===== config.mk =====
export PLATFORM = ihp-sg13g2
export DESIGN_NAME = multiply_pipeline_flat
export DESIGN_NICKNAME = d
export VERILOG_FILES = /design/src/rtl/multiply_pipeline_pkg.sv /design/src/rtl/multiply_pipeline_if.sv /design/src/rtl/multiply_pipeline_pipe_stage.sv /design/src/rtl/multiply_pipeline.sv /design/src/flat_wrapper.sv
export SDC_FILE = /design/constraint.sdc
export NUM_CORES = 1
export LEC_CHECK = 0
export BUFFER_PORTS_ARGS = -buffer_cell sg13g2_buf_2
export CORE_AREA = 25 25 256 259
export DETAILED_ROUTE_END_ITERATION = 6
export DIE_AREA = 0 0 281 284
export PLACE_DENSITY = 0.77
export SLEW_MARGIN = 20
export SYNTH_ARGS = -nofsm -noshare
export SYNTH_HDL_FRONTEND = slang
export SYNTH_SLANG_ARGS = --single-unit

===== constraint.sdc =====
create_clock -name clk -period 9.1 [get_ports clk]
set_input_delay 1.365 -clock clk [delete_from_list [all_inputs] [get_ports clk]]
set_output_delay 1.365 -clock clk [all_outputs]
set_load 0.02 [all_outputs]

===== src/rtl/multiply_pipeline_pkg.sv =====
// Shared definitions for multiply_pipeline: parameter defaults, the stage record
// and the product narrowing function (shift, then extend, truncate or clamp).
package multiply_pkg;

    localparam int unsigned ARGW_DEFAULT   = 16;
    localparam int unsigned STAGES_DEFAULT = 2;
    // Working width for narrowing; products up to 126 bits are supported.
    localparam int unsigned FIT_W          = 128;

    typedef struct packed {
        logic             valid;
        logic [FIT_W-1:0] data;
    } stage_t;

    // product must already be sign/zero-extended to FIT_W by the caller.
    function automatic logic [FIT_W-1:0] fit(input logic [FIT_W-1:0] product,
                                             input int unsigned     frac,
                                             input int unsigned     resw,
                                             input logic            is_signed,
                                             input logic            sat);
        logic signed [FIT_W-1:0] s;
        logic signed [FIT_W-1:0] hi;
        logic signed [FIT_W-1:0] lo;
        logic        [FIT_W-1:0] one;
        one = FIT_W'(1);
        hi  = '0;
        lo  = '0;
        if (is_signed) s = $signed(product) >>> frac;
        else           s = $signed(product >> frac);
        if (sat && (resw < FIT_W - 1)) begin
            if (is_signed) begin
                hi = $signed((one << (resw - 1)) - one);
                lo = ~hi;
                if (s > hi)      s = hi;
                else if (s < lo) s = lo;
            end else begin
                hi = $signed((one << resw) - one);
                if (s > hi) s = hi;
            end
        end
        return s;
    endfunction

endpackage


===== src/rtl/multiply_pipeline_if.sv =====
// Operand and result channels of multiply_pipeline; master drives operands,
// slave is the multiplier.
interface multiply_pipeline_if
    import multiply_pkg::*;
#(
    parameter int unsigned ARGW = ARGW_DEFAULT,
    parameter int unsigned RESW = 2 * ARGW
);
    logic [1:0]           arg_valid;
    logic [1:0][ARGW-1:0] arg_data;
    logic [1:0]           arg_ready;
    logic                 res_valid;
    logic [RESW-1:0]      res_data;
    logic                 res_ready;

    modport master (
        output arg_valid, arg_data, res_ready,
        input  arg_ready, res_valid, res_data
    );

    modport slave (
        input  arg_valid, arg_data, res_ready,
        output arg_ready, res_valid, res_data
    );
endinterface


===== src/rtl/multiply_pipeline_pipe_stage.sv =====
// One valid/ready register slice; accepts a new entry whenever it is empty or
// its current entry drains this cycle, so bubbles collapse.
module pipe_stage #(
    parameter int unsigned W = 32
) (
    input  logic         clk,
    input  logic         rst,
    input  logic         feed_valid,
    input  logic [W-1:0] feed_data,
    output logic         feed_ready_c,
    output logic         drain_valid,
    output logic [W-1:0] drain_data,
    input  logic         drain_ready
);
    assign feed_ready_c = !drain_valid || drain_ready;

    always_ff @(posedge clk) begin
        if (rst) begin
            drain_valid <= 1'b0;
            drain_data  <= '0;
        end else if (feed_ready_c) begin
            drain_valid <= feed_valid;
            if (feed_valid) drain_data <= feed_data;
        end
    end
endmodule


===== src/rtl/multiply_pipeline.sv =====
// Streaming two-operand multiplier with per-channel operand holds, STAGES-deep
// pipeline and fixed-point narrowing. Define MULTIPLY_PIPELINE_SATURATE_EN to clamp on overflow.
module multiply_pipeline
    import multiply_pkg::*;
#(
    parameter int unsigned ARGW   = ARGW_DEFAULT,
    parameter int unsigned RESW   = 2 * ARGW,
    parameter int unsigned FRAC   = 0,
    parameter int unsigned STAGES = STAGES_DEFAULT,
    parameter int unsigned SIGNED = 1
) (
    input logic               clk,
    input logic               rst,
    multiply_pipeline_if.slave bus
);
    localparam int unsigned PW = 2 * ARGW;
`ifdef MULTIPLY_PIPELINE_SATURATE_EN
    localparam logic SAT_EN = 1'b1;
`else
    localparam logic SAT_EN = 1'b0;
`endif

    logic [1:0][ARGW-1:0]   hold;
    logic [1:0]             held;
    logic [1:0]             capture_c;
    logic                   issue_c;
    logic [PW-1:0]          op_a;
    logic [PW-1:0]          op_b;
    logic [FIT_W-1:0]       fit_in;
    logic [STAGES:0]        stg_valid;
    logic [STAGES:0][PW-1:0] stg_data;
    logic [STAGES:0]        stg_ready;

    // A pair leaves the holds only when both are full and stage 0 can take it.
    assign issue_c       = held[0] && held[1] && stg_ready[0];
    assign bus.arg_ready = ~held | {2{issue_c}};
    assign capture_c     = bus.arg_valid & bus.arg_ready;

    always_ff @(posedge clk) begin
        if (rst) begin
            held <= '0;
            hold <= '0;
        end else begin
            for (int i = 0; i < 2; i++) begin
                if (capture_c[i]) begin
                    hold[i] <= bus.arg_data[i];
                    held[i] <= 1'b1;
                end else if (issue_c) begin
                    held[i] <= 1'b0;
                end
            end
        end
    end

    // Extend operands to product width so the low PW bits of the multiply are exact.
    if (SIGNED != 0) begin : g_sext
        assign op_a = {{ARGW{hold[0][ARGW-1]}}, hold[0]};
        assign op_b = {{ARGW{hold[1][ARGW-1]}}, hold[1]};
    end else begin : g_zext
        assign op_a = {{ARGW{1'b0}}, hold[0]};
        assign op_b = {{ARGW{1'b0}}, hold[1]};
    end

    assign stg_valid[0] = issue_c;
    assign stg_data[0]  = op_a * op_b;

    for (genvar k = 0; k < STAGES; k++) begin : g_stage
        pipe_stage #(.W(PW)) u_stage (
            .clk          (clk),
            .rst          (rst),
            .feed_valid   (stg_valid[k]),
            .feed_data    (stg_data[k]),
            .feed_ready_c (stg_ready[k]),
            .drain_valid  (stg_valid[k+1]),
            .drain_data   (stg_data[k+1]),
            .drain_ready  (stg_ready[k+1])
        );
    end

    assign stg_ready[STAGES] = bus.res_ready;
    assign bus.res_valid     = stg_valid[STAGES];

    // Narrowing sits after the last register: stable while stalled, no extra latency.
    if (SIGNED != 0) begin : g_fit_s
        assign fit_in = FIT_W'($signed(stg_data[STAGES]));
    end else begin : g_fit_u
        assign fit_in = FIT_W'(stg_data[STAGES]);
    end

    assign bus.res_data = RESW'(fit(fit_in, FRAC, RESW, SIGNED != 0, SAT_EN));
endmodule

===== src/flat_wrapper.sv =====
// flat-port wrapper written by rule: the top's interface ports become plain ports
module multiply_pipeline_flat import multiply_pkg::*;
#(
    parameter int unsigned ARGW   = ARGW_DEFAULT,
    parameter int unsigned RESW   = 2 * ARGW,
    parameter int unsigned FRAC   = 0,
    parameter int unsigned STAGES = STAGES_DEFAULT,
    parameter int unsigned SIGNED = 1
)
  (clk, rst, bus_arg_valid, bus_arg_data, bus_res_ready, bus_arg_ready, bus_res_valid, bus_res_data);
  multiply_pipeline_if #(.ARGW(ARGW), .RESW(RESW)) bus_i ();
  input logic clk;
  input logic rst;
  input wire logic [$bits(bus_i.arg_valid)-1:0] bus_arg_valid;
  input wire logic [$bits(bus_i.arg_data)-1:0] bus_arg_data;
  input wire logic [$bits(bus_i.res_ready)-1:0] bus_res_ready;
  output wire logic [$bits(bus_i.arg_ready)-1:0] bus_arg_ready;
  output wire logic [$bits(bus_i.res_valid)-1:0] bus_res_valid;
  output wire logic [$bits(bus_i.res_data)-1:0] bus_res_data;
  assign bus_i.arg_valid = bus_arg_valid;
  assign bus_i.arg_data = bus_arg_data;
  assign bus_i.res_ready = bus_res_ready;
  assign bus_arg_ready = bus_i.arg_ready;
  assign bus_res_valid = bus_i.res_valid;
  assign bus_res_data = bus_i.res_data;
  multiply_pipeline #(.ARGW(ARGW), .RESW(RESW), .FRAC(FRAC), .STAGES(STAGES), .SIGNED(SIGNED)) u_core (.clk(clk), .rst(rst), .bus(bus_i));
endmodule

==> PnR_summary.wiki, run 1 <==
{| class="wikitable"
! Metric !! Value
|-
| Vias in the first global route || 16836
|-
| CTS H-tree lvls || 4
|-
| Post-layout total power || 1480 µW
|-
| Proportion of netlist area held by the largest area contributor || 18.5%
|-
| Area enclosed by the die boundary || 79800 µm²
|-
| Static leakage || 1.41 µW
|-
| Initial antenna violation count || 0
|-
| Critical Path Fanout Max || 8
|-
| Portion of the post-synthesis area used by sequential elements || 15.5%
|-
| Worst-path cell with the longest stage delay || a221oi_1
|-
| Number of slew-limit violations in the final report || 0
|-
| Maximum number of pins on one net before global-route repair || 17
|-
| Root buffer cell || buf_8
|-
| Via count || 17862
|-
| Final HPWL DP || 55.4 mm
|-
| DRC || 0
|-
| Vias per cell || 6.18
|-
| Placed cell count || 2860
|-
| Number of buffers added by the clock tree synthesis step || 17
|-
| Violations in the final reports || max-fanout violations
|-
| Count of cell types in the netlist || 39
|-
| Most repeated library cell on the critical path || o21ai_1
|-
| Number of hold violations in the final report || 0
|-
| Power density relative to cell area || 45.6 nW/µm²
|-
| Routability Congestion || 0.539
|-
| Count of port buffers added during placement || 71
|-
| PostCTS Resize Cnt || 0
|-
| Worst setup path category || flip-flop to flip-flop
|-
| Sum of overflow across all layers after global routing || 0
|-
| Count of buffers added by post-CTS timing repair for setup || 0
|-
| TNS Setup || 0 ns
|-
| Yosys reg bits || 100
|-
| Number of ports placed on the die boundary || 72
|-
| Standard-cell row count || 61
|-
| Wire length of the first global-routing pass || 106 mm
|-
| Hold Slack || 0.292 ns
|-
| Count of final setup violators || 0
|-
| Maximum clock path buffer count || 2
|-
| Area growth from synthesis to final layout || 2.27%
|-
| Die span in x || 281 µm
|-
| Category of the worst setup path launch point || flip-flop
|-
| Clk sinks || 100
|-
| Length in cells of the worst reg-to-reg path || 33
|-
| Arrival time of the worst setup path || 5.41 ns
|-
| Clock Skew || 0.00949 ns
|-
| Largest vdd supply drop || 0.00266 V
|-
| Proportion of layout cells with a drive suffix above 1 || 4.05%
|-
| Transition time at the pin with the least slew margin || 0.485 ns
|-
| Capture point of the worst reg-to-reg path || u_core.g_stage[0].u_stage.drain_data[31]
|-
| Max incr delay on CP || 0.30 ns
|-
| Leading cell type in the layout, fill and taps excluded || nand2_1
|-
| Summed instance area of the synthesized netlist || 31700 µm²
|-
| Remaining max-slew budget at the tightest pin || 80.7%
|-
| Cells taking the most area after synthesis || xnor2_1 18%, dfrbpq_1 15%, nand2_1 13%, o21ai_1 7.1%, a21oi_1 6.8%
|-
| Largest area contributor in the netlist || xnor2_1
|-
| Min setup slack post-route || 3.86 ns
|-
| Sink of the worst hold path || u_core.g_stage[1].u_stage.drain_data[8]
|-
| Final Instance Count excl. Fillers || 2889
|-
| CTS tree || built
|-
| Type of element capturing the critical path || flip-flop
|-
| Total detailed-routing wirelength || 66.9 mm
|-
| FF-to-FF Start || u_core.hold[20]
|-
| Number of antenna diodes || 0
|-
| Well tap count || 0
|-
| Chip Height || 284 µm
|-
| Count of cells along the worst hold path || 2
|-
| Hold buffer count at CTS || 0
|-
| Overall routing resource usage || 10.7%
|-
| Core Region || 53100 µm²
|-
| Starting density of the core || 59.6%
|-
| Starting DRC count in detailed routing || 1147
|-
| Time the final worst path needs with I/O delays and setup || 5.24 ns
|-
| Warning count from the yosys run || 1
|-
| Highest attainable clock frequency || 0.191 GHz
|-
| Avg WL per Cell || 23.2 µm
|-
| Synthesized netlist cell count || 2763
|-
| Setup slack, reg-to-reg || 3.86 ns
|-
| Clock latency on the worst-skew pair || 0.30 ns
|-
| Worst Setup Slack post-DPL || 3.96 ns
|-
| Area taken by flip-flops and latches || 4900 µm²
|-
| RSZ-0062 raised after global routing || no
|-
| Fill cells || 3076
|-
| Most common flop cell mapped by yosys || dfrbpq_1
|-
| Maximum Capacitance Violations || 0
|-
| Commonest cells after routing, fill and taps aside || 558 x nand2_1, 403 x xnor2_1, 248 x o21ai_1
|-
| HP Start || u_core.g_stage[0].u_stage.drain_data[8]
|-
| Pins over their fanout limit || 1
|-
| Multi-input combinational cell area || 23800 µm²
|-
| Type of the worst min-delay path || flip-flop to flip-flop
|-
| Number of nets at the end of the flow || 2916
|-
| Mean cell area of the mapped netlist || 11.5 µm²
|-
| Number of search-and-repair iterations in the first detailed-routing pass || 5
|-
| Worst EP required || 9.28 ns
|-
| Outcome || finished with violations
|-
| Residual antenna-violating net count after detailed routing || 0
|-
| CTS clock-pin slew for the worst setup and hold paths || 0.03 ns
|-
| Final period util || 57.5%
|}
==> metrics by stage <==
| step | utilization (%) | area [µm²] |
|---|---|---|
| 2_1_floorplan | - | 32400 |
| 3_3_place_gp | 59.5 | 31600 |
| 3_5_place_dp | 59.5 | 31600 |
| 4_1_cts | 61.0 | 32400 |
| 5_1_grt | 61.0 | 32400 |
| 6_report | 61.0 | 32400 |
==> cell usage after synthesis (57+ instances only) <==
library cell,number
a21oi_1,236
a22oi_1,58
and2_1,80
buf_1,146
dfrbpq_1,100
inv_1,63
nand2_1,558
nand2b_1,57
nor2_1,217
o21ai_1,248
or2_1,74
xnor2_1,403
xor2_1,131
==> critical path, delay by kind of cell, from the launching register on <==
kind	cells	cell delay, ns
DFF	1	0.26
AOI/OAI and AO/OA	20	2.88
buffers and inverters	4	0.70
xor gates and xnor gates	2	0.27
and+or+nand+nor	7	0.98
==> worst max path at each step <==
stage,end,depth (start not counted),slack [ns],from
5_1_grt,u_core.g_stage[0].u_stage.drain_data[31],32,3.36,u_core.hold[20]
3_5_place_dp,u_core.g_stage[0].u_stage.drain_data[31],33,3.96,u_core.hold[20]
2_1_floorplan,u_core.g_stage[0].u_stage.drain_data[31],34,5.08,u_core.hold[18]
4_1_cts,u_core.g_stage[0].u_stage.drain_data[31],33,3.92,u_core.hold[20]
6_report,u_core.g_stage[0].u_stage.drain_data[31],33,3.86,u_core.hold[20]
3_3_place_gp,u_core.g_stage[0].u_stage.drain_data[31],32,4.14,u_core.hold[2]
==> cell families (layout without fill, tap and decap cells) <==
group,count (synthesis),in the layout,share of synthesized area (%)
AND/OR/NAND/NOR,1189,1189,30.5
AO/OA/AOI/OAI,623,623,19.3
XOR/XNOR,534,534,24.5
buffers and inverters,303,330,9.51
flip-flops,100,100,15.5
multiplexers,13,13,0.745
other,1,100,0.0229
==> per-layer routing <==
layer   part of all wire [%]  routed length (µm)  track usage, %  up-vias
Metal1                     -                   -               -     9206
Metal2                    51               34000            26.9     8001
Metal3                    44               29200            16.9      653
Metal4                   5.5                3680           0.310        2
Metal5                 0.027                  18               0        -
==> power breakdown <==
part	switching, µW	internal, µW
Clock	160	268
Sequential	12.9	612
Combinational	265	160
Total	438	1040
==> sequential cells by signal, indices dropped and copies added (netlist names) <==
register and flops:
u_core.g_stage.u_stage.drain_data 64, u_core.hold 32, u_core.held 2, u_core.g_stage.u_stage.drain_valid 2
==> layout make-up <==
class / instances / area share, %
flip-flops and latches: 100 / 15.1
repair buffers: 237 / 5.71
tie cells: 100 / 2.24
multi-input cells: 2359 / 73.3
clock inverters: 12 / 0.202
clock buffers: 17 / 2.31
inverters: 64 / 1.08
No activity file was read; power rests on OpenSTA's default activity.
==> run 2, diff against run 1 <==
--- a/config.mk
+++ b/config.mk
@@ -5,10 +5,11 @@
 export SDC_FILE = /design/constraint.sdc
 export NUM_CORES = 1
 export LEC_CHECK = 0
+export ABC_AREA = 1
 export BUFFER_PORTS_ARGS = -buffer_cell sg13g2_buf_2
-export CORE_AREA = 25 25 256 259
+export CORE_AREA = 25 25 243 246
 export DETAILED_ROUTE_END_ITERATION = 6
-export DIE_AREA = 0 0 281 284
+export DIE_AREA = 0 0 268 271
 export PLACE_DENSITY = 0.77
 export SLEW_MARGIN = 20
 export SYNTH_ARGS = -nofsm -noshare
==> constraint.sdc (replaced) <==
create_clock -name clk -period 5.5 [get_ports clk]
set_input_delay 0.825 -clock clk [delete_from_list [all_inputs] [get_ports clk]]
set_output_delay 0.825 -clock clk [all_outputs]
set_load 0.02 [all_outputs]
==> PnR_summary.wiki, run 2 <==
{| class="wikitable"
! Metric !! Value
|-
| Number of hold violations in the final report || 0
|-
| HP Start || u_core.g_stage[1].u_stage.drain_data[28]
|-
| Remaining max-slew budget at the tightest pin || 83.7%
|-
| Count of cell types in the netlist || 32
|-
| Die span in x || 268 µm
|-
| Warning count from the yosys run || 1
|-
| Starting DRC count in detailed routing || 720
|-
| Number of buffers added by the clock tree synthesis step || 17
|-
| Wl on Metal2 || 27.7 mm
|-
| Core Region || 47700 µm²
|-
| Register with the most flip-flops || u_core.g_stage.u_stage.drain_data
|-
| Maximum Capacitance Violations || 0
|-
| Vias per cell || 5.60
|-
| Portion of the post-synthesis area used by sequential elements || 17.4%
|-
| Area growth from synthesis to final layout || 4.34%
|-
| Type of element capturing the critical path || flip-flop
|-
| CTS tree || built
|-
| Max reg flops || 64
|-
| Sum of overflow across all layers after global routing || 0
|-
| Synth cell count leaders || 397 x nand2_1, 295 x xnor2_1, 261 x inv_1
|-
| Synthesized netlist cell count || 2444
|-
| Critical Path Fanout Max || 8
|-
| Number of slew-limit violations in the final report || 0
|-
| Clock latency on the worst-skew pair || 0.31 ns
|-
| PostCTS Resize Cnt || 0
|-
| Maximum number of pins on one net before global-route repair || 17
|-
| Capture point of the worst reg-to-reg path || u_core.g_stage[0].u_stage.drain_data[31]
|-
| Proportion of layout cells with a drive suffix above 1 || 8.22%
|-
| Worst-path cell with the longest stage delay || buf_1
|-
| Starting density of the core || 59.1%
|-
| Worst EP required || 5.69 ns
|-
| Hold buffer count at CTS || 0
|-
| Standard-cell row count || 58
|-
| Number of ports placed on the die boundary || 72
|-
| Maximum clock path buffer count || 2
|-
| Commonest cells after routing, fill and taps aside || 397 x nand2_1, 295 x xnor2_1, 273 x inv_1
|-
| Routability Congestion || 0.521
|-
| Setup slack, reg-to-reg || 1.32 ns
|-
| Initial antenna violation count || 0
|-
| Power density relative to cell area || 116 nW/µm²
|-
| CTS clock-pin slew for the worst setup and hold paths || 0.03 ns
|-
| Residual antenna-violating net count after detailed routing || 0
|-
| Number of antenna diodes || 0
|-
| Area taken by flip-flops and latches || 4900 µm²
|-
| Startpoint of the most critical setup path || u_core.hold[2]
|-
| Count of cells along the worst hold path || 2
|-
| Number of search-and-repair iterations in the first detailed-routing pass || 4
|-
| Placed cell count || 2611
|-
| Fill cells || 2762
|-
| Total detailed-routing wirelength || 51.6 mm
|-
| Avg WL per Cell || 19.6 µm
|-
| Highest attainable clock frequency || 0.239 GHz
|-
| Proportion of netlist area held by the largest area contributor || 17.4%
|-
| Final HPWL DP || 44.0 mm
|-
| RSZ-0062 raised after global routing || no
|-
| TNS Setup || 0 ns
|-
| Metal3 wire len || 21.6 mm
|-
| Via count || 14790
|-
| Category of the worst setup path launch point || flip-flop
|-
| Most common cell in the synthesized netlist || nand2_1
|-
| Outcome || finished with violations
|-
| Summed instance area of the synthesized netlist || 28200 µm²
|-
| Well tap count || 0
|-
| Cells taking the most area after synthesis || dfrbpq_1 17%, xnor2_1 15%, xor2_1 11%, nand2_1 10%, a21oi_1 7.1%
|-
| Overall routing resource usage || 9.35%
|-
| CTS H-tree lvls || 4
|-
| Clk sinks || 100
|-
| Count of final setup violators || 0
|-
| Chip Height || 271 µm
|-
| Vias in the first global route || 14333
|-
| Max incr delay on CP || 0.26 ns
|-
| Length of routed Metal4 wiring || 2.26 mm
|-
| Transition time at the pin with the least slew margin || 0.410 ns
|-
| Regs by FF count || u_core.g_stage.u_stage.drain_data (64), u_core.hold (32)
|-
| Arrival time of the worst setup path || 4.37 ns
|-
| Most common flop cell mapped by yosys || dfrbpq_1
|-
| Static leakage || 1.25 µW
|-
| Largest vdd supply drop || 0.00545 V
|-
| Final Instance Count excl. Fillers || 2640
|-
| FF-to-FF Start || u_core.hold[2]
|-
| Most repeated library cell on the critical path || nand2_2
|-
| Time the final worst path needs with I/O delays and setup || 4.18 ns
|-
| Final period util || 76.0%
|-
| Largest area contributor in the netlist || dfrbpq_1
|-
| Worst setup path category || flip-flop to flip-flop
|-
| Wire length of the first global-routing pass || 84.6 mm
|-
| Multi-input combinational cell area || 20000 µm²
|-
| Sink of the worst hold path || u_core.g_stage[1].u_stage.drain_data[28]
|-
| Count of buffers added by post-CTS timing repair for setup || 0
|-
| Hold Slack || 0.285 ns
|-
| Mean cell area of the mapped netlist || 11.5 µm²
|-
| Violations in the final reports || max-fanout violations
|-
| Root buffer cell || buf_8
|-
| Length in cells of the worst reg-to-reg path || 42
|-
| Number of nets at the end of the flow || 2667
|-
| Clock Skew || 0.0176 ns
|-
| Type of the worst min-delay path || flip-flop to flip-flop
|-
| Leading cell type in the layout, fill and taps excluded || nand2_1
|-
| Count of port buffers added during placement || 71
|-
| Area enclosed by the die boundary || 72600 µm²
|-
| Pins over their fanout limit || 1
|-
| DRC || 0
|-
| Yosys reg bits || 100
|}
run 2: cell count changes after synthesis, moves of 46 or more:
| cell | delta |
|---|---|
| or2_1 | -66 |
| xnor2_1 | -108 |
| inv_1 | +198 |
| nand2_2 | +80 |
| a22oi_1 | -46 |
| nand3_1 | +46 |
| buf_1 | -103 |
| xor2_1 | +87 |
| o21ai_1 | -94 |
| nand2_1 | -161 |
run 2: area by class of cell:
class | count | share of cell area, %
clock buffer | 17 | 2.55
clock inverter | 12 | 0.222
inverter | 270 | 5.08
multi-input combinational | 1957 | 68.1
sequential | 100 | 16.7
tie | 100 | 2.47
timing repair buffer | 184 | 4.98
run 2: how the worst max path moves through the flow:
stage | to | slack [ns] | depth (start not counted)
after floorplan | u_core.g_stage[0].u_stage.drain_data[31] | 2.09 | 36
final | u_core.g_stage[0].u_stage.drain_data[31] | 1.32 | 42
after global placement | u_core.g_stage[0].u_stage.drain_data[31] | 1.49 | 42
after global routing | u_core.g_stage[0].u_stage.drain_data[31] | 0.88 | 42
after detailed placement | u_core.g_stage[0].u_stage.drain_data[31] | 1.35 | 42
after CTS | u_core.g_stage[0].u_stage.drain_data[31] | 1.39 | 42
run 2: per-stage QoR:
stage          utilization (%)  power (µW)  cell area (µm²)  setup slack [ns]
4_1_cts                   61.7        3420            29400              1.39
3_5_place_dp              60.0        2720            28600              1.35
2_1_floorplan                -        2510            28900              2.09
3_3_place_gp              60.0        2670            28600              1.49
5_1_grt                   61.7        3640            29400             0.880
6_report                  61.7        3410            29400              1.32
run 2: power breakdown:
part	switching (µW)	total [µW]	internal, µW
Clock	247	691	442
Sequential	26.9	1060	1040
Combinational	954	1660	702
run 2: kinds of logic after synthesis:
| kind of cell | Yosys count | share of synthesized area, % |
|---|---|---|
| and+or+nand+nor | 992 | 29.1 |
| xor gates and xnor gates | 513 | 26.4 |
| AOI/OAI and AO/OA | 452 | 15.5 |
| other | 1 | 0.0257 |
| DFF | 100 | 17.4 |
| buffers and inverters | 386 | 11.6 |
run 2: worst max-delay path, delay by kind of cell, from the launching register on:
kind | cells | cell delay (ns)
AND/OR/NAND/NOR | 31 | 2.11
XOR/XNOR | 8 | 1.22
flip-flops | 1 | 0.23
buffers and inverters | 3 | 0.54
run 2: per-layer routing:
metal	share of wire, %	track usage, %	up-vias
Metal1	-	-	7939
Metal3	42	14.3	389
Metal4	4.4	0.0298	0
Metal5	0	0	-
Metal2	54	24.1	6462
==> run 3, diff against run 2 <==
--- a/config.mk
+++ b/config.mk
@@ -5,12 +5,12 @@
 export SDC_FILE = /design/constraint.sdc
 export NUM_CORES = 1
 export LEC_CHECK = 0
-export ABC_AREA = 1
+export ABC_AREA = 0
 export BUFFER_PORTS_ARGS = -buffer_cell sg13g2_buf_2
-export CORE_AREA = 25 25 243 246
+export CORE_AREA = 25 25 256 259
 export DETAILED_ROUTE_END_ITERATION = 6
-export DIE_AREA = 0 0 268 271
-export PLACE_DENSITY = 0.77
+export DIE_AREA = 0 0 281 284
+export PLACE_DENSITY = 0.8
 export SLEW_MARGIN = 20
 export SYNTH_ARGS = -nofsm -noshare
 export SYNTH_HDL_FRONTEND = slang
==> constraint.sdc (replaced) <==
create_clock -name clk -period 3.5 [get_ports clk]
set_input_delay 0.525 -clock clk [delete_from_list [all_inputs] [get_ports clk]]
set_output_delay 0.525 -clock clk [all_outputs]
set_load 0.02 [all_outputs]
==> PnR_summary.wiki, run 3 (same netlist as run 1, synthesis figures left out) <==
{| class="wikitable"
! Metric !! Value
|-
| Well tap count || 0
|-
| Sum of overflow across all layers after global routing || 0
|-
| Chip Height || 284 µm
|-
| CTS tree || built
|-
| CTS clock-pin slew for the worst setup and hold paths || 0.04 ns
|-
| Worst-path cell with the longest stage delay || nand3_1
|-
| Violations in the final reports || max-fanout violations, negative setup slack
|-
| Length in cells of the worst reg-to-reg path || 38
|-
| Number of slew-limit violations in the final report || 0
|-
| Register with the most flip-flops || u_core.g_stage.u_stage.drain_data
|-
| Routing layer with the top usage in global route || Metal2
|-
| Fill cells || 2084
|-
| Final period util || 147%
|-
| Proportion of layout cells with a drive suffix above 1 || 10.6%
|-
| Pins over their fanout limit || 1
|-
| Wire length of the first global-routing pass || 153 mm
|-
| Max reg flops || 64
|-
| Worst setup path category || flip-flop to flip-flop
|-
| Avg WL per Cell || 27.1 µm
|-
| Initial antenna violation count || 0
|-
| Placed cell areas || 38200 µm²
|-
| Count of cells along the worst hold path || 2
|-
| Highest attainable clock frequency || 0.195 GHz
|-
| Category of the worst setup path launch point || flip-flop
|-
| Residual antenna-violating net count after detailed routing || 0
|-
| Time the final worst path needs with I/O delays and setup || 5.14 ns
|-
| Worst EP required || 3.68 ns
|-
| Number of nets at the end of the flow || 4002
|-
| Number of antenna diodes || 0
|-
| Most repeated library cell on the critical path || o21ai_1
|-
| Area enclosed by the die boundary || 79800 µm²
|-
| Number of hold violations in the final report || 0
|-
| Static leakage || 1.03 µW
|-
| Arrival time of the worst setup path || 5.31 ns
|-
| Number of ports placed on the die boundary || 72
|-
| Starting density of the core || 59.6%
|-
| Type of the worst min-delay path || flip-flop to flip-flop
|-
| Overall routing resource usage || 15.9%
|-
| Core Region || 53100 µm²
|-
| Remaining max-slew budget at the tightest pin || 80.0%
|-
| Die span in x || 281 µm
|-
| Post-layout total power || 4480 µW
|-
| Clock Skew || 0.0188 ns
|-
| Worst Setup Slack post-DPL || -1.12 ns
|-
| Maximum Capacitance Violations || 0
|-
| Max incr delay on CP || 0.23 ns
|-
| Power density relative to cell area || 106 nW/µm²
|-
| Total detailed-routing wirelength || 108 mm
|-
| Count of port buffers added during placement || 71
|-
| Global routing usage on Metal4 || 5.13%
|-
| Standard-cell row count || 61
|-
| Type of element capturing the critical path || flip-flop
|-
| Placed cell count || 3683
|-
| Commonest cells after routing, fill and taps aside || 1067 x buf_1, 524 x nand2_1, 403 x xnor2_1
|-
| Maximum number of pins on one net before global-route repair || 17
|-
| Leading cell type in the layout, fill and taps excluded || buf_1
|-
| Outcome || finished with violations
|-
| Maximum clock path buffer count || 2
|-
| Clk sinks || 100
|-
| Number of buffers added by the clock tree synthesis step || 17
|-
| Starting DRC count in detailed routing || 2775
|-
| Routability Congestion || 0.538
|-
| Vias per cell || 6.51
|-
| Transition time at the pin with the least slew margin || 0.501 ns
|-
| Root buffer cell || buf_8
|-
| Via count || 25890
|-
| Routing usage on Metal3 || 20.5%
|-
| Area growth from synthesis to final layout || 33.1%
|-
| Vias in the first global route || 22619
|-
| Regs by FF count || u_core.g_stage.u_stage.drain_data (64), u_core.hold (32)
|-
| Setup slack, reg-to-reg || -1.64 ns
|-
| Final design area excluding fillers || 42200 µm²
|-
| Count of final setup violators || 22
|-
| Largest vdd supply drop || 0.00481 V
|-
| Clock latency on the worst-skew pair || 0.32 ns
|-
| Final HPWL DP || 67.1 mm
|-
| Critical Path Fanout Max || 8
|-
| Metal2 global-route usage || 40.7%
|-
| CTS H-tree lvls || 4
|-
| Number of search-and-repair iterations in the first detailed-routing pass || 5
|-
| RSZ-0062 raised after global routing || yes
|-
| DRC || 0
|-
| Final Instance Count excl. Fillers || 3975
|-
| Min setup slack post-route || -1.64 ns
|}
[run 3: cell count changes in the layout (fill, tap and decap cells not counted), sizes merged, moves of 65 or more]
cell   delta
buf    +1139
inv     -206
o21ai    +94
xnor2   +108
or2      +65
xor2     -87
nand2    +81
[run 3: final timing paths]
path	from	to
setup / recovery	u_core.hold[17]	u_core.g_stage[0].u_stage.drain_data[30]
hold / removal	u_core.g_stage[1].u_stage.drain_data[2]	u_core.g_stage[1].u_stage.drain_data[2]
setup reg to reg	u_core.hold[17]	u_core.g_stage[0].u_stage.drain_data[30]
hold reg to reg	u_core.g_stage[1].u_stage.drain_data[2]	u_core.g_stage[1].u_stage.drain_data[2]
[run 3: timing repair]
item	CTS	global route
endpoints found under the setup margin	20	22
resized for setup	148	78
pin swaps	181	104
setup buffers	232	68
hold buffers	0	0
[run 3: critical path: cells and delay by family (launching register included)]
kind | cells | cell delay [ns]
compound gates | 17 | 2.16
simple gates | 7 | 1.03
xor+xnor | 4 | 0.60
flops | 1 | 0.20
buf+inv | 10 | 1.00
[run 3: report_power, final]
group	switching (µW)	internal, µW
clock	469	698
combinational	980	708
sequential	29.6	1590
total	1480	3000
[run 3: layout make-up]
type                    instances  area [µm²]  area share [%]
multi-input cells            2359       24200            57.4
repair buffers               1323       11100            26.4
flip-flops and latches        100        4940            11.7
clock buffers                  17         749            1.78
tie cells                     100         726            1.72
inverters                      64         352           0.835
clock inverters                12        65.3           0.155
[run 3: per-stage QoR]
stage | util [%] | hold slack (ns) | setup TNS, ns
floorplan | - | 0.273 | -1.54
global placement | 71.9 | 0.282 | -6.72
detailed placement | 71.9 | 0.288 | -9.93
CTS | 78.2 | 0.289 | -6.38
global route | 79.4 | 0.315 | -23.37
finish | 79.4 | 0.302 | -19.42
[run 3: layer usage]
| layer | wire length (µm) | share of wire [%] |
|---|---|---|
| Metal5 | 624 | 0.58 |
| Metal4 | 23900 | 22 |
| Metal3 | 38100 | 35 |
| Metal2 | 45000 | 42 |
